===== src/rtl/ps2_pkg.sv =====
// Shared PS/2 definitions: frame states, protocol prefix bytes, game key make codes
// and the frame parity check.
package ps2_pkg;

  typedef enum logic [1:0] {
    IDLE,
    DATA,
    PARITY,
    STOP
  } frame_state_e;

  localparam logic [7:0] PS2_BREAK = 8'hF0;
  localparam logic [7:0] PS2_EXT   = 8'hE0;

  localparam logic [7:0] KEY_A = 8'h1C;
  localparam logic [7:0] KEY_D = 8'h23;
  localparam logic [7:0] KEY_W = 8'h1D;
  localparam logic [7:0] KEY_S = 8'h1B;

  // A PS/2 frame is odd parity over the data bits and the parity bit.
  function automatic logic odd_parity_ok(input logic [7:0] data, input logic par);
    return ^{data, par};
  endfunction

endpackage


===== src/rtl/ps2_sync_edge.sv =====
// Brings the raw PS/2 clock and data lines into the clk domain and flags each
// falling edge of the keyboard clock.
module ps2_sync_edge (
  input  logic clk,
  input  logic resetn,
  input  logic ps2_clk,
  input  logic ps2_data,
  output logic data_s,
  output logic fall
);

  logic [1:0] clk_ff;
  logic [1:0] data_ff;
  logic       clk_prev;

  // NOTE: sequential state uses non-blocking assignments so every flop samples
  // the pre-edge value of its neighbour; the lines idle high, so resetting to 1
  // avoids a false edge at reset release.
  always_ff @(posedge clk or negedge resetn) begin
    if (!resetn) begin
      clk_ff   <= 2'b11;
      data_ff  <= 2'b11;
      clk_prev <= 1'b1;
    end else begin
      clk_ff   <= {clk_ff[0], ps2_clk};
      data_ff  <= {data_ff[0], ps2_data};
      clk_prev <= clk_ff[1];
    end
  end

  assign data_s = data_ff[1];
  assign fall   = clk_prev & ~clk_ff[1];

endmodule


===== src/rtl/ps2_scancode_receiver.sv =====
// PS/2 keyboard receiver: frames 11-bit packets into bytes, flags bad frames and
// timeouts, and tracks the make code of the currently held key.
module ps2_scancode_receiver
  import ps2_pkg::*;
#(
  parameter int TIMEOUT_CYCLES = 50000
) (
  input  logic       clk,
  input  logic       resetn,
  input  logic       ps2_clk,
  input  logic       ps2_data,
  output logic [7:0] scancode,
  output logic       byte_valid,
  output logic       frame_error,
  output logic [7:0] keycode
);

  localparam int TW = $clog2(TIMEOUT_CYCLES + 1);
  localparam logic [TW-1:0] TMAX = TW'(TIMEOUT_CYCLES);

  frame_state_e   state, state_n;
  logic           data_s, fall;
  logic [2:0]     bit_cnt;
  logic [7:0]     shreg;
  logic           par_bit;
  logic [TW-1:0]  timer;
  logic           break_pending;
  logic           frame_ok, frame_bad, timed_out;

  ps2_sync_edge u_sync_edge (
    .clk     (clk),
    .resetn  (resetn),
    .ps2_clk (ps2_clk),
    .ps2_data(ps2_data),
    .data_s  (data_s),
    .fall    (fall)
  );

  // NOTE: every combinational output gets a default first, so no path through
  // the case statement can leave a value held and infer a latch.
  always_comb begin
    state_n   = state;
    frame_ok  = 1'b0;
    frame_bad = 1'b0;
    timed_out = 1'b0;
    if (state != IDLE && !fall && timer == TMAX) begin
      state_n   = IDLE;
      timed_out = 1'b1;
    end else if (fall) begin
      case (state)
        IDLE:    if (!data_s) state_n = DATA;
        DATA:    if (bit_cnt == 3'd7) state_n = PARITY;
        PARITY:  state_n = STOP;
        STOP: begin
          state_n = IDLE;
          if (data_s && odd_parity_ok(shreg, par_bit)) frame_ok = 1'b1;
          else                                          frame_bad = 1'b1;
        end
        default: state_n = IDLE;
      endcase
    end
  end

  always_ff @(posedge clk or negedge resetn) begin
    if (!resetn) state <= IDLE;
    else         state <= state_n;
  end

  always_ff @(posedge clk or negedge resetn) begin
    if (!resetn) begin
      bit_cnt <= 3'd0;
      shreg   <= 8'h00;
      par_bit <= 1'b0;
      timer   <= '0;
    end else begin
      if (state != DATA)             bit_cnt <= 3'd0;
      else if (fall)                 bit_cnt <= bit_cnt + 3'd1;

      if (timed_out || (fall && state == IDLE)) shreg <= 8'h00;
      else if (fall && state == DATA)           shreg <= {data_s, shreg[7:1]};

      if (fall && state == PARITY) par_bit <= data_s;

      // Saturating: the timeout fires on reaching TMAX, never wraps past it.
      if (fall || timed_out || state == IDLE) timer <= '0;
      else if (timer != TMAX)                 timer <= timer + TW'(1);
    end
  end

  always_ff @(posedge clk or negedge resetn) begin
    if (!resetn) begin
      scancode      <= 8'h00;
      byte_valid    <= 1'b0;
      frame_error   <= 1'b0;
      keycode       <= 8'h00;
      break_pending <= 1'b0;
    end else begin
      byte_valid  <= frame_ok;
      frame_error <= frame_bad | timed_out;
      if (frame_ok) begin
        scancode <= shreg;
        if (shreg == PS2_BREAK) begin
          break_pending <= 1'b1;
        end else if (shreg != PS2_EXT) begin
          if (break_pending) begin
            if (shreg == keycode) keycode <= 8'h00;
            break_pending <= 1'b0;
          end else begin
            keycode <= shreg;
          end
        end
      end
    end
  end

endmodule

===== config.mk =====
export PLATFORM = ihp-sg13g2
export DESIGN_NAME = ps2_scancode_receiver
export DESIGN_NICKNAME = d
export VERILOG_FILES = /design/src/rtl/ps2_pkg.sv /design/src/rtl/ps2_sync_edge.sv /design/src/rtl/ps2_scancode_receiver.sv
export SDC_FILE = /design/constraint.sdc
export NUM_CORES = 1
export LEC_CHECK = 0
export ABC_AREA = 1
export BUFFER_PORTS_ARGS = -buffer_cell sg13g2_buf_2
export CAP_MARGIN = 0
export CORE_ASPECT_RATIO = 0.75
export CORE_UTILIZATION = 40
export DETAILED_ROUTE_END_ITERATION = 10
export GPL_ROUTABILITY_DRIVEN = 0
export HOLD_SLACK_MARGIN = 0.02
export MAX_ROUTING_LAYER = Metal4
export SLEW_MARGIN = 15
export SYNTH_ARGS = -nofsm -noshare
export SYNTH_HDL_FRONTEND = slang
export SYNTH_HIERARCHICAL = 1
export SYNTH_SLANG_ARGS = --single-unit
export TNS_END_PERCENT = 10

===== constraint.sdc =====
create_clock -name clk -period 1.8 [get_ports clk]
set_clock_uncertainty 0.15 [all_clocks]
set_input_delay 0.09 -clock clk [delete_from_list [all_inputs] [get_ports clk]]
set_output_delay 0.09 -clock clk [all_outputs]
set_load 0.005 [all_outputs]

==> flow_metrics.tcl, run 1 <==
set metrics [dict create \
    cp_cell_sequence "xnor2_1, xnor2_1, xnor2_1, o21ai_1, nor2b_1, nand2_2, inv_2, nand2_2, buf_2, inv_1, o21ai_1" \
    muxShareOfSynthArea 0 \
    clkLatencyLatePin_ns 0.24 \
    setup_violations 0 \
    max-vdd-ir-drop_uv 5226 \
    rows 23 \
    cap_violations 0 \
    cts_num_sinks 54 \
    p_leak_nw 365.0 \
    status "complete, no violations" \
    crit_arrival_ns 1.56 \
    grt_pass1_vias 1956 \
    fmax_mhz 626.6 \
    p_per_area_nw_per_um2 592.3 \
    cts_tree "done" \
    fin_crit_sh 0.8867 \
    grt_setup_unrepaired "false" \
    finalCriticalPeriod_ns 1.596 \
    drv_fanout 0 \
    critPathKind "flop to flop" \
    worstSetupPathDepth 11 \
    htreeDepth 3 \
    crit_top_cell "xnor2_1" \
    end_kind "flop" \
    first_pass_iters 4 \
    track_usage 0.06766 \
    drcViolationCount 0 \
    path_clk_slew_ns 0.05 \
    hpwl_um 5101 \
    path_buf_inv 3 \
    slew_viol_final 0 \
    ys_warn_count 4 \
    tns_ns 0 \
    core_um2 10520 \
    placed_area_um2 4716 \
    synthToLayoutAreaGrowth_pct 11.32 \
    synth_compound_area_frac 0.08310 \
    wire_per_inst_um 21.18 \
    grt_max_degree 9 \
    dr_wl_metal3_um 3297 \
    synthSimpleGateAreaFrac 0.2189 \
    hold_path_depth 0 \
    clock_tree.root_cell "buf_4" \
    yosys_register_bits 54 \
    cts-buffers-inserted 9 \
    netlist_area_um2 4409 \
    worstMarginPinSlew_ns 0.3115 \
    synth_xor_area_frac 0.04280 \
    synthDistinctLibCells 23 \
    nNetsFinal 316 \
    antennaDiodeCount 0 \
    tapCellCount 0 \
    drt-metal2-wl_um 3301 \
    worstHoldPathType "flop to flop" \
    vias_per_cell 5.804 \
    reg2regPathDepth 11 \
    syn_avg_cell_area_um2 16.89 \
    critPathLaunchType "flop" \
    drive_above_1_share 0.1410 \
    worstPathMaxFanout 7 \
    fp.dieW_um 156.2 \
    yosysSeqAreaShare 0.6000 \
    finalHoldViolCount 0 \
    vias 1811 \
    metal4WireLength_um 8 \
    postRouteAntennaNets 0 \
    netlist_instances 261 \
    die_h_um 125.9 \
    worstPathRequired_ns 1.77 \
    io_pins 22 \
    start_util 0.4193 \
    relSlewSlack 0.8758 \
    port-buffer-count 21 \
    grt_pass1_wl_um 10990 \
    final_cell_area_um2 4908 \
    finish.utilization 0.4667 \
    dieArea_um2 19670 \
    grt_antenna_before_repair 0 \
    whs_ns 0.04728 \
    max_stage_delay_ns 0.25 \
    synth_comb_area_leader "simple AND/OR/NAND/NOR gates" \
    cp_top_family "XOR/XNOR gates" \
    cts_max_path_buffers 2 \
    syn-num-nets 265 \
    drt_iter0_markers 85 \
    grt-ovfl-total 0 \
    drt-total-wl_um 6607 \
    cpMaxStageDelayCell "dfrbpq_1" \
]
placed cells by master (no fill, tap or decap), drive strengths merged:
| cell | count |
|---|---|
| a21o | 4 |
| nand2 | 43 |
| buf | 48 |
| nor3 | 24 |
| nand4 | 6 |
| inv | 43 |
| xor2 | 6 |
| dlygate4sd3 | 3 |
| nand2b | 2 |
| o21ai | 28 |
| dfrbpq | 54 |
| a22oi | 4 |
| nor4 | 3 |
| xnor2 | 7 |
| a21oi | 2 |
| nor2 | 26 |
| nor2b | 4 |
| nand3 | 5 |
flip-flops by register name, indices dropped and copies added, names as in the netlist, 2 cells and up:
signal,cells
bit_cnt,3
keycode,8
scancode,8
shreg,8
state,2
timer,16
u_sync_edge/clk_ff,2
u_sync_edge/data_ff,2
layout make-up:
cell class,count,area [um^2]
Clock buffer,9,130.6
Clock inverter,2,10.89
Fill cell,641,5608
Inverter,41,228.6
Multi-Input combinational cell,164,1520
Sequential cell,54,2645
Timing Repair Buffer,42,372.0
final timing paths:
| check | from | end | slack [ns] |
|---|---|---|---|
| setup / recovery | shreg[1] | keycode[6] | 0.20 |
| hold / removal | u_sync_edge/clk_ff[0] | u_sync_edge/clk_ff[1] | 0.05 |
| setup reg to reg | shreg[1] | keycode[6] | 0.20 |
| hold reg to reg | u_sync_edge/clk_ff[0] | u_sync_edge/clk_ff[1] | 0.05 |
| max in group asynchronous | resetn | keycode[1] | 0.68 |
| min in group asynchronous | resetn | timer[9] | 0.31 |
synthesized netlist by cell type:
| cell type | count | share of area |
|---|---|---|
| nand4_1 | 6 | 0.015 |
| xor2_1 | 6 | 0.020 |
| inv_1 | 38 | 0.047 |
| nor3_1 | 21 | 0.043 |
| nor2_2 | 1 | 0.0025 |
| nand2_1 | 39 | 0.064 |
| nor4_1 | 3 | 0.0074 |
| nor2b_1 | 3 | 0.0062 |
| a21o_1 | 4 | 0.012 |
| nand2_2 | 4 | 0.0099 |
| o21ai_1 | 28 | 0.058 |
| a22oi_1 | 4 | 0.0098 |
| nor3_2 | 3 | 0.011 |
| buf_1 | 2 | 0.0033 |
| xnor2_1 | 7 | 0.023 |
| nand2b_1 | 1 | 0.0021 |
| inv_2 | 3 | 0.0049 |
| a21oi_1 | 2 | 0.0041 |
| nor2b_2 | 1 | 0.0029 |
| dfrbpq_1 | 54 | 0.60 |
| nand2b_2 | 1 | 0.0033 |
| nor2_1 | 25 | 0.041 |
| nand3_1 | 5 | 0.010 |
metal layers:
layer / part of all wire / global-route usage / vias up
Metal2: 0.50 / 0.1081 / 815
Metal1: - / - / 990
Metal5: 0 / - / -
Metal3: 0.50 / 0.08886 / 6
Metal4: 0.0012 / 0 / 0
cells by family (layout without fill, tap and decap cells):
group | after synthesis | after routing
flip-flops | 54 | 54
AND/OR/NAND/NOR | 113 | 113
buffers and inverters | 43 | 94
XOR/XNOR | 13 | 13
AO/OA/AOI/OAI | 38 | 38
worst register-to-register path, delay by kind of cell, from the launching register on:
family | cells | stage delay [ns]
xor gates and xnor gates | 3 | 0.37
and+or+nand+nor | 3 | 0.29
buffers and inverters | 3 | 0.29
DFF | 1 | 0.25
AOI/OAI and AO/OA | 2 | 0.14
per-stage QoR:
step | std cells | total power [mW] | setup slack, ns
after global routing | 312 | 3.042 | 0.03860
after global placement | 298 | 2.489 | 0.1811
after CTS | 312 | 2.924 | 0.1597
final | 312 | 2.907 | 0.2040
after detailed placement | 298 | 2.498 | 0.1833
after floorplan | 261 | 2.313 | 0.3540
report_power, final:
group | switching, mW | total [mW] | internal [mW]
registers | 0.101 | 1.95 | 1.85
clock network | 0.246 | 0.434 | 0.188
logic | 0.296 | 0.521 | 0.225
total | 0.643 | 2.91 | 2.26
timing repair:
item	in CTS	in global routing
resized for setup	0	1
endpoints found under the hold margin	6	0
setup endpoints to repair	0	1
hold buffers	3	0
setup buffers	0	0
Note: power is estimated with default switching activity, not from simulation.
==> run 2, diff against run 1 <==
- CORE_UTILIZATION: 40 -> 58
- PLACE_DENSITY: unset -> 0.81
- RECOVER_POWER: unset -> 25
==> run 2 against run 1 <==
  * First-iteration DRC count up 44%
  * Sequential power about the same
  * Critical path depth unchanged
  * Combinational power increased by 3%
  * Die area is 24% lower
  * Sequential share of layout area increased by 0.30 points
  * Core utilization increased by 21 points
  * Maximum frequency decreased by 2.7%
  * Total power about the same
  * Critical endpoint unchanged
  * Largest power group unchanged
==> flow_metrics.tcl, run 2 (same netlist as run 1, synthesis figures left out) <==
set metrics [dict create \
    cts_max_path_buffers 2 \
    max-vdd-ir-drop_uv 10980 \
    layoutNonFillerInstCount 310 \
    nNetsFinal 314 \
    grt_antenna_before_repair 0 \
    place_inst 296 \
    crit_top_cell "xnor2_1" \
    clkLatencyLatePin_ns 0.23 \
    start_util 0.6119 \
    track_usage 0.08702 \
    finalCriticalPeriod_ns 1.640 \
    max_stage_delay_ns 0.25 \
    layout_common_cells "dfrbpq_1, inv_1, nand2_1" \
    finalHoldViolCount 0 \
    drcViolationCount 0 \
    relSlewSlack 0.8713 \
    fp.dieW_um 135.7 \
    crit_arrival_ns 1.61 \
    vias 1826 \
    hpwl_um 4879 \
    reg2reg_from "shreg[1]" \
    comb_power_share 0.184 \
    largest_reg_flops 16 \
    dpl_worst_slack_ns 0.1660 \
    port-buffer-count 21 \
    worstHoldPathType "flop to flop" \
    cts-buffers-inserted 9 \
    cts_num_sinks 54 \
    cap_violations 0 \
    worstPathRequired_ns 1.77 \
    vias_per_cell 5.890 \
    worstMarginPinSlew_ns 0.3227 \
    top_layer "Metal4" \
    synthToLayoutAreaGrowth_pct 10.70 \
    grt_pass1_wl_um 10820 \
    power_frac_clock 0.147 \
    drt_iter0_markers 122 \
    regMostFlops "timer" \
    grt_max_degree 9 \
    worstPathMaxFanout 7 \
    regArea_um2 2645 \
    report.power.total_mw 2.909 \
    multi_input_area_um2 1520 \
    postRouteAntennaNets 0 \
    io_pins 22 \
    switchingPower_uw 643.1 \
    cpMaxStageDelayCell "dfrbpq_1" \
    startpoint "shreg[1]" \
    cp_cell_sequence "xnor2_1, xnor2_1, xnor2_1, o21ai_1, nor2b_1, nand2_2, inv_2, nand2_2, buf_2, inv_1, o21ai_1" \
    metal4WireLength_um 40 \
    tapCellCount 0 \
    grt_setup_unrepaired "false" \
    tns_ns 0 \
    wire_per_inst_um 20.53 \
    final_common_cell "dfrbpq_1" \
    drive_above_1_share 0.09355 \
    drv_fanout 0 \
    setup_ws_ns 0.1604 \
    swShare 0.2210 \
    die_h_um 110.5 \
    antennaDiodeCount 0 \
    path_clk_slew_ns 0.05 \
    first_pass_iters 4 \
    cts_tree "done" \
    drt-metal2-wl_um 3076 \
    clock_tree.root_cell "buf_4" \
    p_leak_nw 168.1 \
    p_per_area_nw_per_um2 596.1 \
    fin_crit_sh 0.9109 \
    htreeDepth 3 \
    grt_pass1_vias 2003 \
    fmax_mhz 609.9 \
    slew_viol_final 0 \
    fillers 345 \
    status "complete, no violations" \
    power.internal_mw 2.266 \
    end_kind "flop" \
    core_um2 7205 \
    drt-total-wl_um 6365 \
    setup_violations 0 \
    finish.utilization 0.6774 \
    rows 19 \
    critPathKind "flop to flop" \
    critPathLaunchType "flop" \
    grt-ovfl-total 0 \
    dr_wl_metal3_um 3247 \
    p_seq_frac 0.669 \
    min_from "u_sync_edge/clk_ff[0]" \
    dieArea_um2 14990 \
]
## run 2: area by class of cell
cell class,count,share of cell area
Sequential cell,54,0.5420
Multi-Input combinational cell,164,0.3115
Timing Repair Buffer,40,0.07063
Inverter,41,0.04684
Clock buffer,9,0.02677
Clock inverter,2,0.002230
## run 2: worst max-delay path: cells and delay by family, from the launching register on
| family | cells | cell delay [ns] |
|---|---|---|
| AOI/OAI and AO/OA | 2 | 0.15 |
| xor gates and xnor gates | 3 | 0.36 |
| DFF | 1 | 0.25 |
| buffers and inverters | 3 | 0.28 |
| and+or+nand+nor | 3 | 0.33 |
## run 2: per-stage QoR
| step | hold slack (ns) | area (um^2) |
|---|---|---|
| after floorplan | -0.009162 | 4409 |
| after global placement | 0.03413 | 4717 |
| after detailed placement | 0.03422 | 4717 |
| after CTS | 0.04719 | 4908 |
| after global routing | 0.05178 | 4881 |
| final | 0.04715 | 4881 |
## run 2: path summary, 6_finish.rpt
path	end	cells after the start	slack (ns)
setup / recovery	keycode[6]	11	0.16
hold / removal	u_sync_edge/clk_ff[1]	0	0.05
setup reg to reg	keycode[6]	11	0.16
hold reg to reg	u_sync_edge/clk_ff[1]	0	0.05
max in group asynchronous	timer[1]	4	0.62
min in group asynchronous	u_sync_edge/data_ff[0]	2	0.35
## run 2: power groups by stage
stage / Combinational (mW) / Clock (mW) / Sequential, mW
floorplan: 0.361 / 0 / 1.95
global placement: 0.523 / 0 / 1.96
finish: 0.535 / 0.427 / 1.95
detailed placement: 0.536 / 0 / 1.97
global route: 0.597 / 0.488 / 1.96
CTS: 0.544 / 0.437 / 1.95
## run 2: layer usage
metal / up-vias / GRT usage
Metal1: 989 / -
Metal2: 824 / 0.1369
Metal3: 13 / 0.1164
Metal4: 0 / 0
Metal5: - / -
## run 2: what timing repair did
item                                   in CTS  in global routing
setup endpoints to repair                   0                  4
gates resized for setup                     0                  1
hold buffers                                3                  0
endpoints found under the hold margin       6                  0
setup buffers                               0                  0
==> run 3, diff against run 2 <==
- BUFFER_PORTS_ARGS: -buffer_cell sg13g2_buf_2 -> -buffer_cell sg13g2_buf_4
==> run 3 against run 2 <==
  * Critical path depth shrank 2
  * Largest power group unchanged
  * Final area grew 2.8%
  * Non-clock buffer count grew 2
  * Sequential power is essentially flat
  * Setup slack lost 0.021 ns
  * Maximum frequency shrank 1.2%
  * Critical path type unchanged
  * Total power grew 0.62%
==> flow_metrics.tcl, run 3 (same netlist as run 1, synthesis figures left out) <==
set metrics [dict create \
    fp.dieW_um 135.7 \
    rows 19 \
    drive_above_1_share 0.08974 \
    largest_reg_flops 16 \
    metal4WireLength_um 53 \
    first_pass_iters 4 \
    regMostFlops "timer" \
    fmax_mhz 602.4 \
    drv_fanout 0 \
    grt_pass1_wl_um 11180 \
    slew_viol_final 0 \
    layoutNonFillerInstCount 312 \
    drt_iter0_markers 78 \
    cts-buffers-inserted 9 \
    worstPathRequired_ns 1.77 \
    port-buffer-count 21 \
    hpwl_um 5045 \
    worstHoldPathType "flop to flop" \
    cts_max_path_buffers 2 \
    max-vdd-ir-drop_uv 4131 \
    regArea_um2 2649 \
    synthToLayoutAreaGrowth_pct 13.79 \
    relSlewSlack 0.8709 \
    tns_ns 0 \
    fillers 326 \
    finalHoldViolCount 0 \
    critPathLaunchType "flop" \
    final_common_cell "dfrbpq_1" \
    critPathKind "flop to flop" \
    worstPathMaxFanout 4 \
    reg2reg_from "timer[0]" \
    worstSetupPathDepth 9 \
    core_um2 7205 \
    io_pins 22 \
    track_usage 0.08992 \
    crit_top_cell "nor3_2" \
    finalCriticalPeriod_ns 1.660 \
    reg2reg_slack_ns 0.14 \
    postRouteAntennaNets 0 \
    antennaDiodeCount 0 \
    dieArea_um2 14990 \
    worstMarginPinSlew_ns 0.3238 \
    cpMaxStageDelayCell "dfrbpq_1" \
    setup_violations 0 \
    grt_pass1_vias 2034 \
    tapCellCount 0 \
    cts_num_sinks 54 \
    cap_violations 0 \
    vias_per_cell 5.843 \
    drt-total-wl_um 6569 \
    drt-metal2-wl_um 3262 \
    grt_setup_unrepaired "false" \
    grt-ovfl-total 0 \
    wire_per_inst_um 21.05 \
    end_kind "flop" \
    cts_tree "done" \
    place_inst 295 \
    max_stage_delay_ns 0.21 \
    reg2regPathDepth 9 \
    layout_common_cells "dfrbpq_1, inv_1, nand2_1" \
    p_per_area_nw_per_um2 583.5 \
    whs_ns 0.04814 \
    min_to "u_sync_edge/clk_ff[1]" \
    min_from "u_sync_edge/clk_ff[0]" \
    vias 1823 \
    hold_path_depth 0 \
    worstReg2RegEnd "timer[15]" \
    cp_cell_sequence "nand2_2, nor3_2, nand4_1, nor3_2, nand4_1, nor3_2, nand2_2, nand2b_2, nor2b_2" \
    fin_crit_sh 0.9223 \
    crit_arrival_ns 1.63 \
    drcViolationCount 0 \
    p_leak_nw 163.1 \
    multi_input_area_um2 1520 \
    htreeDepth 3 \
    grt_max_degree 9 \
    clkLatencyLatePin_ns 0.23 \
    start_util 0.6119 \
    dr_wl_metal3_um 3253 \
    cp_top_family "simple AND/OR/NAND/NOR gates" \
    nNetsFinal 316 \
    path_buf_inv 0 \
    grt_antenna_before_repair 0 \
    die_h_um 110.5 \
    path_clk_slew_ns 0.05 \
    status "complete, no violations" \
    clock_tree.root_cell "buf_4" \
]
## run 3: metrics by stage
stage | cell area [um^2] | setup WS [ns] | total power, mW | util
after CTS | 4999 | 0.1355 | 2.952 | 0.6938
after global placement | 4808 | 0.1775 | 2.499 | 0.6673
final | 5017 | 0.1399 | 2.928 | 0.6963
after global routing | 5017 | 0.008386 | 3.073 | 0.6963
after floorplan | 4409 | 0.3540 | 2.313 | -
after detailed placement | 4808 | 0.1712 | 2.525 | 0.6673
## run 3: power breakdown
| group | switching, mW | internal [mW] | total (mW) |
|---|---|---|---|
| combinational | 0.305 | 0.241 | 0.546 |
| sequential | 0.0978 | 1.85 | 1.95 |
| clock | 0.245 | 0.188 | 0.432 |
| total | 0.648 | 2.28 | 2.93 |
## run 3: worst reg2reg max path: stages (launching register included)
cell,delay [ns]
dfrbpq_1,0.21
nand2_2,0.08
nor3_2,0.13
nand4_1,0.20
nor3_2,0.17
nand4_1,0.21
nor3_2,0.18
nand2_2,0.08
nand2b_2,0.03
nor2b_2,0.09
## run 3: layout make-up
class	count	share of cell area
timing repair buffer	42	0.09512
inverter	41	0.04557
clock inverter	2	0.002170
clock buffer	9	0.02604
multi-input combinational	164	0.3031
sequential	54	0.5280
## run 3: worst max-delay path by stage
stage                       to  slack, ns  startpoint
global placement    keycode[3]       0.18    shreg[1]
global route         timer[15]      0.008    timer[0]
floorplan            timer[15]       0.35    timer[0]
CTS                 keycode[3]       0.14    shreg[1]
finish               timer[15]       0.14    timer[0]
detailed placement  keycode[6]       0.17    shreg[1]
## run 3: what timing repair did
| item | 4_1_cts | 5_1_grt |
|---|---|---|
| hold endpoints to repair | 6 | 0 |
| setup endpoints to repair | 0 | 3 |
| gates resized for setup | 0 | 2 |
| setup buffers | 0 | 3 |
| hold buffers | 3 | 0 |
## run 3: metal layers
layer	vias to the layer above	part of all wire	global-route usage
Metal5	-	0	-
Metal4	0	0.0081	0
Metal3	16	0.50	0.1208
Metal2	815	0.50	0.1409
Metal1	992	-	-
